<file path="src/rtl/fetch_queue.sv">
// Instruction prefetch queue between the icache and IF/ID: owns the fetch PC, buffers {instr, PC+4}.
// Optional same-cycle bypass of an empty queue is enabled by defining FETCHQ_BYPASS_EN.
module fetch_queue #(
    parameter int                DEPTH   = 4,
    parameter int                WORD_W  = 32,
    parameter logic [WORD_W-1:0] PC_INIT = {WORD_W{1'b0}}
) (
    input  logic                     CLK,
    input  logic                     nRST,
    input  logic                     ihit,
    input  logic [WORD_W-1:0]        imemload,
    output logic                     imemREN,
    output logic [WORD_W-1:0]        imemaddr,
    input  logic                     redirect,
    input  logic [WORD_W-1:0]        redirect_pc,
    input  logic                     halt_fetch,
    input  logic                     deq,
    output logic                     valid,
    output logic [WORD_W-1:0]        instr,
    output logic [WORD_W-1:0]        npc,
    output logic [$clog2(DEPTH):0]   count
);
    localparam int PTR_W = $clog2(DEPTH);
    localparam int CNT_W = PTR_W + 1;
    localparam logic [PTR_W-1:0]  PTR_ONE  = {{(PTR_W-1){1'b0}}, 1'b1};
    localparam logic [CNT_W-1:0]  CNT_ONE  = {{(CNT_W-1){1'b0}}, 1'b1};
    localparam logic [CNT_W-1:0]  CNT_FULL = CNT_W'(DEPTH);
    localparam logic [WORD_W-1:0] PC_STEP  = {{(WORD_W-3){1'b0}}, 3'b100};

    logic [WORD_W-1:0] mem_instr_r [DEPTH];
    logic [WORD_W-1:0] mem_npc_r   [DEPTH];
    logic [PTR_W-1:0]  head_r;
    logic [PTR_W-1:0]  tail_r;
    logic [CNT_W-1:0]  count_r;
    logic [WORD_W-1:0] fetch_pc_r;
    logic              halted_r;

    logic              full_s;
    logic              empty_s;
    logic              ren_s;
    logic              fetch_s;
    logic              bypass_s;
    logic              consume_s;
    logic              enq_s;
    logic              pop_s;
    logic [WORD_W-1:0] pc_plus4_s;
    logic [CNT_W-1:0]  count_nxt_s;
    logic [WORD_W-1:0] fetch_pc_nxt_s;

    assign full_s     = (count_r == CNT_FULL);
    assign empty_s    = (count_r == {CNT_W{1'b0}});
    assign ren_s      = !full_s && !halted_r && !redirect;
    assign fetch_s    = ren_s && ihit;
    assign pc_plus4_s = fetch_pc_r + PC_STEP;

`ifdef FETCHQ_BYPASS_EN
    assign bypass_s = empty_s && fetch_s;
`else
    assign bypass_s = 1'b0;
`endif

    // A bypassed word taken by decode in the same cycle never touches storage.
    assign consume_s = bypass_s && deq;
    assign enq_s     = fetch_s && !consume_s;
    assign pop_s     = deq && !empty_s && !redirect;

    assign imemREN  = ren_s;
    assign imemaddr = fetch_pc_r;
    assign count    = count_r;

    // Head-of-queue presentation, with the bypassed word shown when the queue is empty.
    always_comb begin
        valid = 1'b0;
        instr = {WORD_W{1'b0}};
        npc   = {WORD_W{1'b0}};
        if (!empty_s) begin
            valid = 1'b1;
            instr = mem_instr_r[head_r];
            npc   = mem_npc_r[head_r];
        end else if (bypass_s) begin
            valid = 1'b1;
            instr = imemload;
            npc   = pc_plus4_s;
        end else begin
            valid = 1'b0;
        end
    end

    // Occupancy and fetch PC next-state.
    always_comb begin
        count_nxt_s    = count_r;
        fetch_pc_nxt_s = fetch_pc_r;
        case ({enq_s, pop_s})
            2'b10:   count_nxt_s = count_r + CNT_ONE;
            2'b01:   count_nxt_s = count_r - CNT_ONE;
            default: count_nxt_s = count_r;
        endcase
        if (redirect) begin
            fetch_pc_nxt_s = {redirect_pc[WORD_W-1:2], 2'b00};
        end else if (fetch_s) begin
            fetch_pc_nxt_s = pc_plus4_s;
        end else begin
            fetch_pc_nxt_s = fetch_pc_r;
        end
    end

    // Control state: pointers, occupancy, fetch PC and the sticky halt flag.
    always_ff @(posedge CLK or negedge nRST) begin
        if (!nRST) begin
            head_r     <= {PTR_W{1'b0}};
            tail_r     <= {PTR_W{1'b0}};
            count_r    <= {CNT_W{1'b0}};
            fetch_pc_r <= PC_INIT;
            halted_r   <= 1'b0;
        end else begin
            halted_r   <= halted_r || halt_fetch;
            fetch_pc_r <= fetch_pc_nxt_s;
            if (redirect) begin
                head_r  <= {PTR_W{1'b0}};
                tail_r  <= {PTR_W{1'b0}};
                count_r <= {CNT_W{1'b0}};
            end else begin
                count_r <= count_nxt_s;
                if (enq_s) begin
                    tail_r <= tail_r + PTR_ONE;
                end
                if (pop_s) begin
                    head_r <= head_r + PTR_ONE;
                end
            end
        end
    end

    // Entry storage, cleared on reset so stale words never reach decode.
    always_ff @(posedge CLK or negedge nRST) begin
        if (!nRST) begin
            for (int i = 0; i < DEPTH; i++) begin
                mem_instr_r[i] <= {WORD_W{1'b0}};
                mem_npc_r[i]   <= {WORD_W{1'b0}};
            end
        end else if (enq_s) begin
            mem_instr_r[tail_r] <= imemload;
            mem_npc_r[tail_r]   <= pc_plus4_s;
        end
    end
endmodule

</file>
<file path="config.mk">
export PLATFORM = asap7
export DESIGN_NAME = fetch_queue
export DESIGN_NICKNAME = d
export VERILOG_FILES = /design/src/rtl/fetch_queue.sv
export SDC_FILE = /design/constraint.sdc
export NUM_CORES = 1
export LEC_CHECK = 0
export ABC_AREA = 1
export BUFFER_PORTS_ARGS = -buffer_cell BUFx2_ASAP7_75t_R
export CORE_UTILIZATION = 40
export CORNER = BC
export CTS_CLUSTER_SIZE = 40
export DETAILED_ROUTE_END_ITERATION = 8
export GPL_ROUTABILITY_DRIVEN = 1
export SLEW_MARGIN = 20
export SYNTH_ARGS = -nofsm -noshare
export SYNTH_HDL_FRONTEND = slang
export SYNTH_SLANG_ARGS = --single-unit
</file>
<file path="constraint.sdc">
# times in ps, capacitances in fF
create_clock -name CLK -period 700 [get_ports CLK]
set_clock_uncertainty 20 [all_clocks]
set_input_delay 140 -clock CLK [delete_from_list [all_inputs] [get_ports CLK]]
set_output_delay 140 -clock CLK [all_outputs]
set_load 3 [all_outputs]
</file>
==> flow_metrics.env, run 1 <==
export IMPL_outcome="complete, no violations"
export IMPL_grt_max_degree=95
export IMPL_fin_setup_tns_ps=0
export IMPL_r2r_setup_slack_ps=277
export IMPL_synth_ff_type="DFFASRHQNx1"
export IMPL_area_growth_pct=13.46
export IMPL_r2r_cells=7
export IMPL_end_kind="primary output"
export IMPL_grt_first_pass_wirelength_um=7832
export IMPL_synth_warnings=1
export IMPL_finalMaxSlewViolations=0
export IMPL_core_um2=544.2
export IMPL_clock_latency_ps=67
export IMPL_finalHoldViolations=0
export IMPL_grt_ovfl_total=0
export IMPL_worst_hold_path_num_cells=1
export IMPL_fin_crit_ps=543.6
export IMPL_grt_pass1_vias=14168
export IMPL_p_leak_nw=137.8
export IMPL_postRouteAntennaNets=0
export IMPL_row_count=86
export IMPL_async_reset_ff_share_pct=100.0
export IMPL_rsz0062_at_grt="false"
export IMPL_cts_max_path_buffers=3
export IMPL_fin_cells=2054
export IMPL_period_share_pct=77.66
export IMPL_totalWireLength_um=5073
export IMPL_cts_tree="built"
export IMPL_routabilityCongestion=0.5520
export IMPL_synthCells=1493
export IMPL_multi_input_area_um2=100.3
export IMPL_initial_core_util_pct=40.58
export IMPL_synth_top_area_share_pct=49.10
export IMPL_post_cts_resized=0
export IMPL_timing_worst_setup_path_type="reg2out"
export IMPL_fmax_mhz=1840
export IMPL_antenna_cells=0
export IMPL_synth_most_common_cell="AO21x1"
export IMPL_fillCellCount=2794
export IMPL_die_h_um=25.50
export IMPL_drive_gt1_share_pct=16.84
export IMPL_min_path_type="reg2reg"
export IMPL_ys_seq_elements=286
export IMPL_worst_hold_slack_ps=17.99
export IMPL_postCtsSetupBuffers=0
export IMPL_worst_setup_path_start_kind="flop"
export IMPL_synth_cell_types=30
export IMPL_ir_drop_mv=1.907
export IMPL_synthesis_area_um2=220.8
export IMPL_routed_via_density=7.510
export IMPL_drt_pre_antenna_iters=4
export IMPL_synthTopCellsByCount="AO21x1 (457), DFFASRHQNx1 (286), NOR2x1 (185)"
export IMPL_dieArea_um2=650.0
export IMPL_pin_count=171
export IMPL_vias=15425
export IMPL_cts_buffers=17
export IMPL_routed_top_layer="M5"
export IMPL_hold_buffers=0
export IMPL_powerDensity_nw_per_um2=6624
export IMPL_cts_sinks=286
export IMPL_crit_required_ps=540
export IMPL_finalSetupViolations=0
export IMPL_ys_seq_area_share_pct=49.10
export IMPL_cts_htree_levels=1
export IMPL_m2_length_um=2060
export IMPL_fin_nets=1942
export IMPL_wl_m4_um=484
export IMPL_tightestPinTransition_ps=257.6
export IMPL_drtIter0Drc=388
export IMPL_wl_per_cell_um=2.470
export IMPL_synth_area_leaders="DFFASRHQNx1 (49%), AO21x1 (18%), NOR2x1 (7.3%)"
export IMPL_syn_area_per_cell_um2=0.1479
export IMPL_clock_root_buffer="BUFx8"
export IMPL_grt_util_all_layers_pct=9.357
export IMPL_ff_latch_area_um2=108.4
export IMPL_hpwl_um=3137
export IMPL_numPortBuffers=164
export IMPL_cap_violations=0
export IMPL_report_power_total_mw=1.660
export IMPL_dr_wl_m3_um=2421
export IMPL_crit_fanout=38
export IMPL_dp_cells=2025
export IMPL_die_w_um=25.50
export IMPL_yosys_area_top_type="DFFASRHQNx1"
export IMPL_slew_headroom_pct=19.50
export IMPL_cp_data_arrival_time_ps=384
export IMPL_drc_errors=0
export IMPL_cts_reportedPaths_clkPinSlew_ps=13
## per-stage QoR
stage / instance area [µm²] / setup slack [ps] / utilization [%]
2_1_floorplan: 233.4 / 338.3 / -
3_3_place_gp: 244.0 / 176.9 / 44.84
3_5_place_dp: 244.0 / 165.6 / 44.84
4_1_cts: 250.5 / 166.1 / 46.04
5_1_grt: 250.5 / 144.9 / 46.04
6_report: 250.5 / 156.4 / 46.04
## logic make-up (layout without fill, tap and decap cells)
logic type | Yosys count | in the layout | share of synthesized area (%)
AO/OA/AOI/OAI | 692 | 692 | 30.84
XOR/XNOR | 16 | 16 | 1.162
buffers and inverters | 176 | 277 | 5.441
flip-flops | 286 | 286 | 49.10
other | 2 | 290 | 0.03962
AND/OR/NAND/NOR | 321 | 321 | 13.42
## power by group
group	internal, mW	switching [mW]	total [mW]	leakage (nW)
logic	0.249	0.397	0.646	94.8
registers	0.533	0.0140	0.547	36.7
clock network	0.244	0.222	0.467	6.29
## routing by layer
layer / up-vias / GRT usage [%]
M7: - / 0
M6: 0 / 0
M5: 0 / 1.431
M4: 102 / 1.845
M3: 902 / 18.96
M2: 8894 / 23.49
M1: 5527 / -
## path summary, 6_finish.rpt
| kind | startpoint | end |
|---|---|---|
| worst max-delay path | count[1] | npc[5] |
| worst min-delay path | mem_npc_r[120] | mem_npc_r[120] |
| worst max register to register | tail_r[1] | mem_instr_r[95] |
| worst min register to register | mem_npc_r[120] | mem_npc_r[120] |
| max in group asynchronous | nRST | mem_npc_r[37] |
| min in group asynchronous | nRST | mem_instr_r[36] |
## registers in the layout, summed over array words and instances (netlist names)
signal       flops
mem_instr_r    128
mem_npc_r      120
imemaddr        30
count            3
head_r           2
tail_r           2
halted_r         1
## worst max-delay path, cell delays in order (launching register included)
cell and delay (ps):
DFFASRHQNx1 61, NAND3x1 37, INVx2 68, BUFx6f 50
AOI21x1 23, BUFx2 21
## cell type report
type                       count  area share (%)
tie                          290           5.063
multi-input combinational   1029           40.03
timing repair buffer         190           5.930
tap                          172           2.002
clock buffer                  22           2.380
inverter                      58           1.100
sequential                   286           43.27
clock inverter                 7          0.2211
## cells in the final DEF, fill, tap and decap left out
| master | instances |
|---|---|
| AO21x1 | 457 |
| DFFASRHQNx1 | 286 |
| TIEHIx1 | 286 |
| NOR2x1 | 185 |
| BUFx2 | 164 |
| AOI21x1 | 115 |
| OAI21x1 | 84 |
| AND2x2 | 56 |
| NAND2x1 | 49 |
| INVx1 | 46 |
| AOI22x1 | 23 |
| XOR2x2 | 16 |
| BUFx3 | 16 |
| BUFx16f | 14 |
| NAND3x1 | 11 |
| BUFx6f | 10 |
| INVx2 | 9 |
| INVx3 | 7 |
| NOR3x1 | 6 |
| OA21x2 | 5 |
| NAND2x2 | 4 |
| OR2x2 | 4 |
| AND3x1 | 4 |
| TIELOx1 | 4 |
| BUFx8 | 4 |
| AO32x1 | 3 |
| BUFx12 | 3 |
| INVx4 | 3 |
| OAI22x1 | 2 |
| AO22x1 | 2 |
| NOR2x2 | 1 |
| OR4x1 | 1 |
| AO221x1 | 1 |
| BUFx5 | 1 |
No activity file was read; power rests on OpenSTA's default activity.
==> inputs of run 2 (changes only) <==
==> constraint.sdc (replaced) <==
# times in ps, capacitances in fF
create_clock -name CLK -period 440 [get_ports CLK]
set_clock_uncertainty 20 [all_clocks]
set_input_delay 88 -clock CLK [delete_from_list [all_inputs] [get_ports CLK]]
set_output_delay 88 -clock CLK [all_outputs]
set_load 3 [all_outputs]
==> flow_metrics.env, run 2 (synthesis results as in run 1) <==
export IMPL_outcome="finished with violations"
export IMPL_violations="setup timing"
export IMPL_min_path_type="in2reg"
export IMPL_area_growth_pct=15.04
export IMPL_dp_cells=2042
export IMPL_clock_root_buffer="BUFx8"
export IMPL_row_count=86
export IMPL_drc_errors=0
export IMPL_routabilityCongestion=0.5501
export IMPL_final_cell_mix="AO21x1 (457), DFFASRHQNx1 (286), TIEHIx1 (286)"
export IMPL_largest_register="mem_instr_r"
export IMPL_pre_cts_slack_ps=67.16
export IMPL_initial_core_util_pct=40.58
export IMPL_finalSetupViolations=1
export IMPL_rsz0062_at_grt="false"
export IMPL_report_power_total_mw=2.713
export IMPL_grt_pass1_vias=14192
export IMPL_wl_per_cell_um=2.453
export IMPL_slowest_stage="DFFASRHQNx1"
export IMPL_wl_m4_um=479
export IMPL_crit_required_ps=332
export IMPL_cpMostUsedCell="AO21x1"
export IMPL_numPortBuffers=164
export IMPL_grt_ovfl_total=0
export IMPL_timing_worst_setup_path_type="reg2out"
export IMPL_layout_setup_ws_ps=-1.605
export IMPL_slew_headroom_pct=20.65
export IMPL_crit_fanout=55
export IMPL_drive_gt1_share_pct=17.67
export IMPL_die_w_um=25.50
export IMPL_grt_util_all_layers_pct=9.342
export IMPL_path_cells="INVx3, BUFx12f, AO21x1, AO21x1, AOI21x1, BUFx2"
export IMPL_dr_wl_m3_um=2456
export IMPL_final_common_cell="AO21x1"
export IMPL_m2_length_um=2046
export IMPL_dieArea_um2=650.0
export IMPL_grt_max_degree=127
export IMPL_worst_setup_path_start_kind="flop"
export IMPL_die_h_um=25.50
export IMPL_slowest_delay_ps=50
export IMPL_pin_count=171
export IMPL_p_leak_nw=140.9
export IMPL_fin_crit_ps=441.6
export IMPL_hpwl_um=3294
export IMPL_postCtsSetupBuffers=0
export IMPL_fmax_mhz=2264
export IMPL_totalWireLength_um=5085
export IMPL_cts_tree="built"
export IMPL_period_share_pct=100.4
export IMPL_post_cts_resized=0
export IMPL_cp_data_arrival_time_ps=334
export IMPL_largest_reg_flops=128
export IMPL_ir_drop_mv=3.817
export IMPL_hold_buffers=0
export IMPL_tightestPinTransition_ps=253.9
export IMPL_utilization_pct=46.68
export IMPL_cts_htree_levels=1
export IMPL_drt_pre_antenna_iters=4
export IMPL_clock_latency_ps=69
export IMPL_powerDensity_nw_per_um2=10680
export IMPL_finalMaxSlewViolations=0
export IMPL_routed_via_density=7.496
export IMPL_cts_reportedPaths_clkPinSlew_ps=13
export IMPL_postRouteAntennaNets=0
export IMPL_worst_hold_slack_ps=9.112
export IMPL_cts_sinks=286
export IMPL_drtIter0Drc=301
export IMPL_cts_max_path_buffers=3
export IMPL_core_um2=544.2
export IMPL_fin_cells=2073
export IMPL_cap_violations=0
export IMPL_finalHoldViolations=0
export IMPL_end_kind="primary output"
export IMPL_vias=15540
export IMPL_antenna_cells=0
export IMPL_cts_buffers=18
export IMPL_grt_first_pass_wirelength_um=7835
export IMPL_fin_nets=1960
==> run 2: path summary, 6_finish.rpt <==
kind	startpoint	to	slack (ps)	depth (start not counted)
setup / recovery	head_r[0]	instr[12]	-2	6
hold / removal	halt_fetch	halted_r	9	3
setup reg to reg	count[0]	mem_npc_r[56]	96	10
hold reg to reg	mem_npc_r[24]	mem_npc_r[24]	18	1
max in group asynchronous	nRST	halted_r	263	2
min in group asynchronous	nRST	mem_instr_r[36]	15	1
==> run 2: cell type report <==
type | instances | area, µm²
flip-flops and latches | 286 | 108.4
multi-input cells | 1029 | 100.3
clock inverters | 3 | 0.7436
repair buffers | 207 | 16.81
inverters | 58 | 2.756
fillers | 2758 | 290.2
well taps | 172 | 5.016
tie cells | 290 | 12.68
clock buffers | 28 | 7.305
==> run 2: worst max-delay path: cells and delay by family (launching register included) <==
kind | cells | cell delay (ps)
buffers and inverters | 3 | 90
AO/OA/AOI/OAI | 3 | 48
flip-flops | 1 | 50
==> run 2: routing by layer <==
| layer | global-route usage [%] | part of all wire [%] | up-vias |
|---|---|---|---|
| M1 | - | - | 5564 |
| M2 | 23.33 | 40 | 8973 |
| M5 | 1.400 | 2.0 | 0 |
| M7 | 0 | 0 | - |
| M4 | 2.048 | 9.4 | 102 |
| M3 | 18.88 | 48 | 901 |
| M6 | 0 | 0 | 0 |
==> run 2: report_power, final <==
part | switching (mW) | internal [mW]
logic | 0.639 | 0.373
clock network | 0.362 | 0.468
registers | 0.0227 | 0.847
total | 1.02 | 1.69
==> run 2: per-stage QoR <==
stage	setup TNS, ps	area [µm²]
after global placement	0	245.9
after detailed placement	0	245.9
after CTS	0	253.9
after floorplan	0	233.4
final	-1.605	254.0
after global routing	0	254.0
==> inputs of run 3 (changes only) <==
--- a/config.mk
+++ b/config.mk
@@ -12,6 +12,7 @@
 export CTS_CLUSTER_SIZE = 40
 export DETAILED_ROUTE_END_ITERATION = 8
 export GPL_ROUTABILITY_DRIVEN = 1
+export REMOVE_ABC_BUFFERS = 1
 export SLEW_MARGIN = 20
 export SYNTH_ARGS = -nofsm -noshare
 export SYNTH_HDL_FRONTEND = slang
==> flow_metrics.env, run 3 (synthesis results as in run 1) <==
export IMPL_final_common_cell="AO21x1"
export IMPL_area_growth_pct=13.89
export IMPL_r2r_setup_slack_ps=78
export IMPL_path_cells="NAND3x1, INVx2, BUFx6f, AOI21x1, BUFx2"
export IMPL_min_path_type="in2reg"
export IMPL_r2r_cells=10
export IMPL_grt_util_all_layers_pct=9.754
export IMPL_p_int_mw=1.616
export IMPL_fmax_mhz=2451
export IMPL_startpoint="count[1]"
export IMPL_pwr_share_comb_pct=38.6
export IMPL_post_cts_resized=0
export IMPL_postCtsSetupBuffers=0
export IMPL_multi_input_area_um2=100.3
export IMPL_cap_violations=0
export IMPL_drt_pre_antenna_iters=4
export IMPL_largest_register="mem_instr_r"
export IMPL_p_leak_nw=138.7
export IMPL_fin_setup_tns_ps=0
export IMPL_crit_buf_inv=3
export IMPL_postLayoutCellArea_um2=251.5
export IMPL_vias=15562
export IMPL_grt_ovfl_total=0
export IMPL_dieArea_um2=650.0
export IMPL_drc_errors=0
export IMPL_routabilityCongestion=0.5638
export IMPL_fin_crit_ps=408.0
export IMPL_finalMaxSlewViolations=0
export IMPL_critical_path_depth=5
export IMPL_die_h_um=25.50
export IMPL_row_count=86
export IMPL_utilization_pct=46.21
export IMPL_slew_headroom_pct=46.07
export IMPL_power_frac_seq_pct=33.1
export IMPL_switching_share_pct=38.48
export IMPL_final_cell_mix="AO21x1 (457), DFFASRHQNx1 (286), TIEHIx1 (286)"
export IMPL_pin_count=171
export IMPL_hpwl_um=3367
export IMPL_drive_gt1_share_pct=17.15
export IMPL_rsz0062_at_grt="false"
export IMPL_finalSetupViolations=0
export IMPL_wl_per_cell_um=2.590
export IMPL_drtIter0Drc=278
export IMPL_die_w_um=25.50
export IMPL_grt_pass1_vias=14110
export IMPL_numPortBuffers=164
export IMPL_postRouteAntennaNets=0
export IMPL_powerDensity_nw_per_um2=10440
export IMPL_hold_buffers=0
export IMPL_crit_required_ps=332
export IMPL_ir_drop_mv=3.807
export IMPL_p_clk_share_pct=28.2
export IMPL_pre_cts_slack_ps=44.57
export IMPL_end_kind="primary output"
export IMPL_largest_reg_flops=128
export IMPL_routed_via_density=7.551
export IMPL_switchingPower_mw=1.011
export IMPL_ff_latch_area_um2=108.4
export IMPL_slowest_stage="DFFASRHQNx1"
export IMPL_initial_core_util_pct=40.58
export IMPL_cts_tree="built"
export IMPL_fin_nets=1950
export IMPL_cts_sinks=286
export IMPL_grt_first_pass_wirelength_um=8082
export IMPL_endpoint="instr[11]"
export IMPL_layout_setup_ws_ps=32.02
export IMPL_grt_max_degree=127
export IMPL_outcome="complete, no violations"
export IMPL_antenna_cells=0
export IMPL_crit_family="flip-flops"
export IMPL_clock_latency_ps=66
export IMPL_timing_worst_setup_path_type="reg2out"
export IMPL_cts_max_path_buffers=3
export IMPL_cts_buffers=17
export IMPL_crit_fanout=33
export IMPL_cts_htree_levels=1
export IMPL_dpl_instance_area_um2=245.0
export IMPL_reg2reg_to="mem_instr_r[106]"
export IMPL_core_um2=544.2
export IMPL_slowest_delay_ps=61
export IMPL_clock_root_buffer="BUFx8"
export IMPL_cp_data_arrival_time_ps=300
export IMPL_finalHoldViolations=0
export IMPL_totalWireLength_um=5338
export IMPL_worst_hold_slack_ps=10.94
export IMPL_worst_setup_path_start_kind="flop"
export IMPL_fillCellCount=2780
export IMPL_r2r_start="count[1]"
export IMPL_tightestPinTransition_ps=172.6
export IMPL_period_share_pct=92.72
export IMPL_cts_reportedPaths_clkPinSlew_ps=15
==> run 3: worst min path at each step <==
| stage | slack [ps] | cells after the start | start | to |
|---|---|---|---|---|
| floorplan | 16 | 1 | mem_npc_r[24] | mem_npc_r[24] |
| global placement | 17 | 1 | mem_npc_r[24] | mem_npc_r[24] |
| detailed placement | 18 | 1 | mem_npc_r[24] | mem_npc_r[24] |
| CTS | 8 | 1 | nRST | mem_instr_r[59] |
| global route | 8 | 3 | halt_fetch | halted_r |
| finish | 11 | 3 | halt_fetch | halted_r |
==> run 3: power groups by stage <==
stage	sequential [mW]	combinational (mW)	clock [mW]
floorplan	0.923	0.750	0
global placement	0.891	1.02	0
detailed placement	0.891	1.02	0
CTS	0.871	1.02	0.751
global route	0.870	1.06	0.777
finish	0.871	1.01	0.741
==> run 3: area by class of cell <==
| type | instances | share of cell area [%] |
|---|---|---|
| inverters | 58 | 1.107 |
| clock buffers | 23 | 2.400 |
| clock inverters | 5 | 0.1623 |
| tie cells | 290 | 5.044 |
| flip-flops and latches | 286 | 43.11 |
| repair buffers | 198 | 6.302 |
| well taps | 172 | 1.994 |
| multi-input cells | 1029 | 39.88 |
==> run 3: worst reg2reg max path, delay by kind of cell (launching register included) <==
kind | cells | stage delay (ps)
AO/OA/AOI/OAI | 2 | 33
buffers and inverters | 3 | 91
flip-flops | 1 | 61
AND/OR/NAND/NOR | 5 | 140
==> run 3: layer usage <==
metal	global-route usage [%]	wire length (µm)	vias to the layer above
M1	-	-	5542
M2	24.24	2100	8986
M3	19.79	2582	933
M4	2.311	543	101
M5	1.319	111	0
M6	0	0	0
M7	0	0	-
==> run 3: through the flow <==
| step | instances | total power, mW |
|---|---|---|
| 5_1_grt | 2061 | 2.712 |
| 4_1_cts | 2061 | 2.642 |
| 6_report | 2061 | 2.626 |
| 2_1_floorplan | 1663 | 1.673 |
| 3_3_place_gp | 2033 | 1.909 |
| 3_5_place_dp | 2033 | 1.909 |
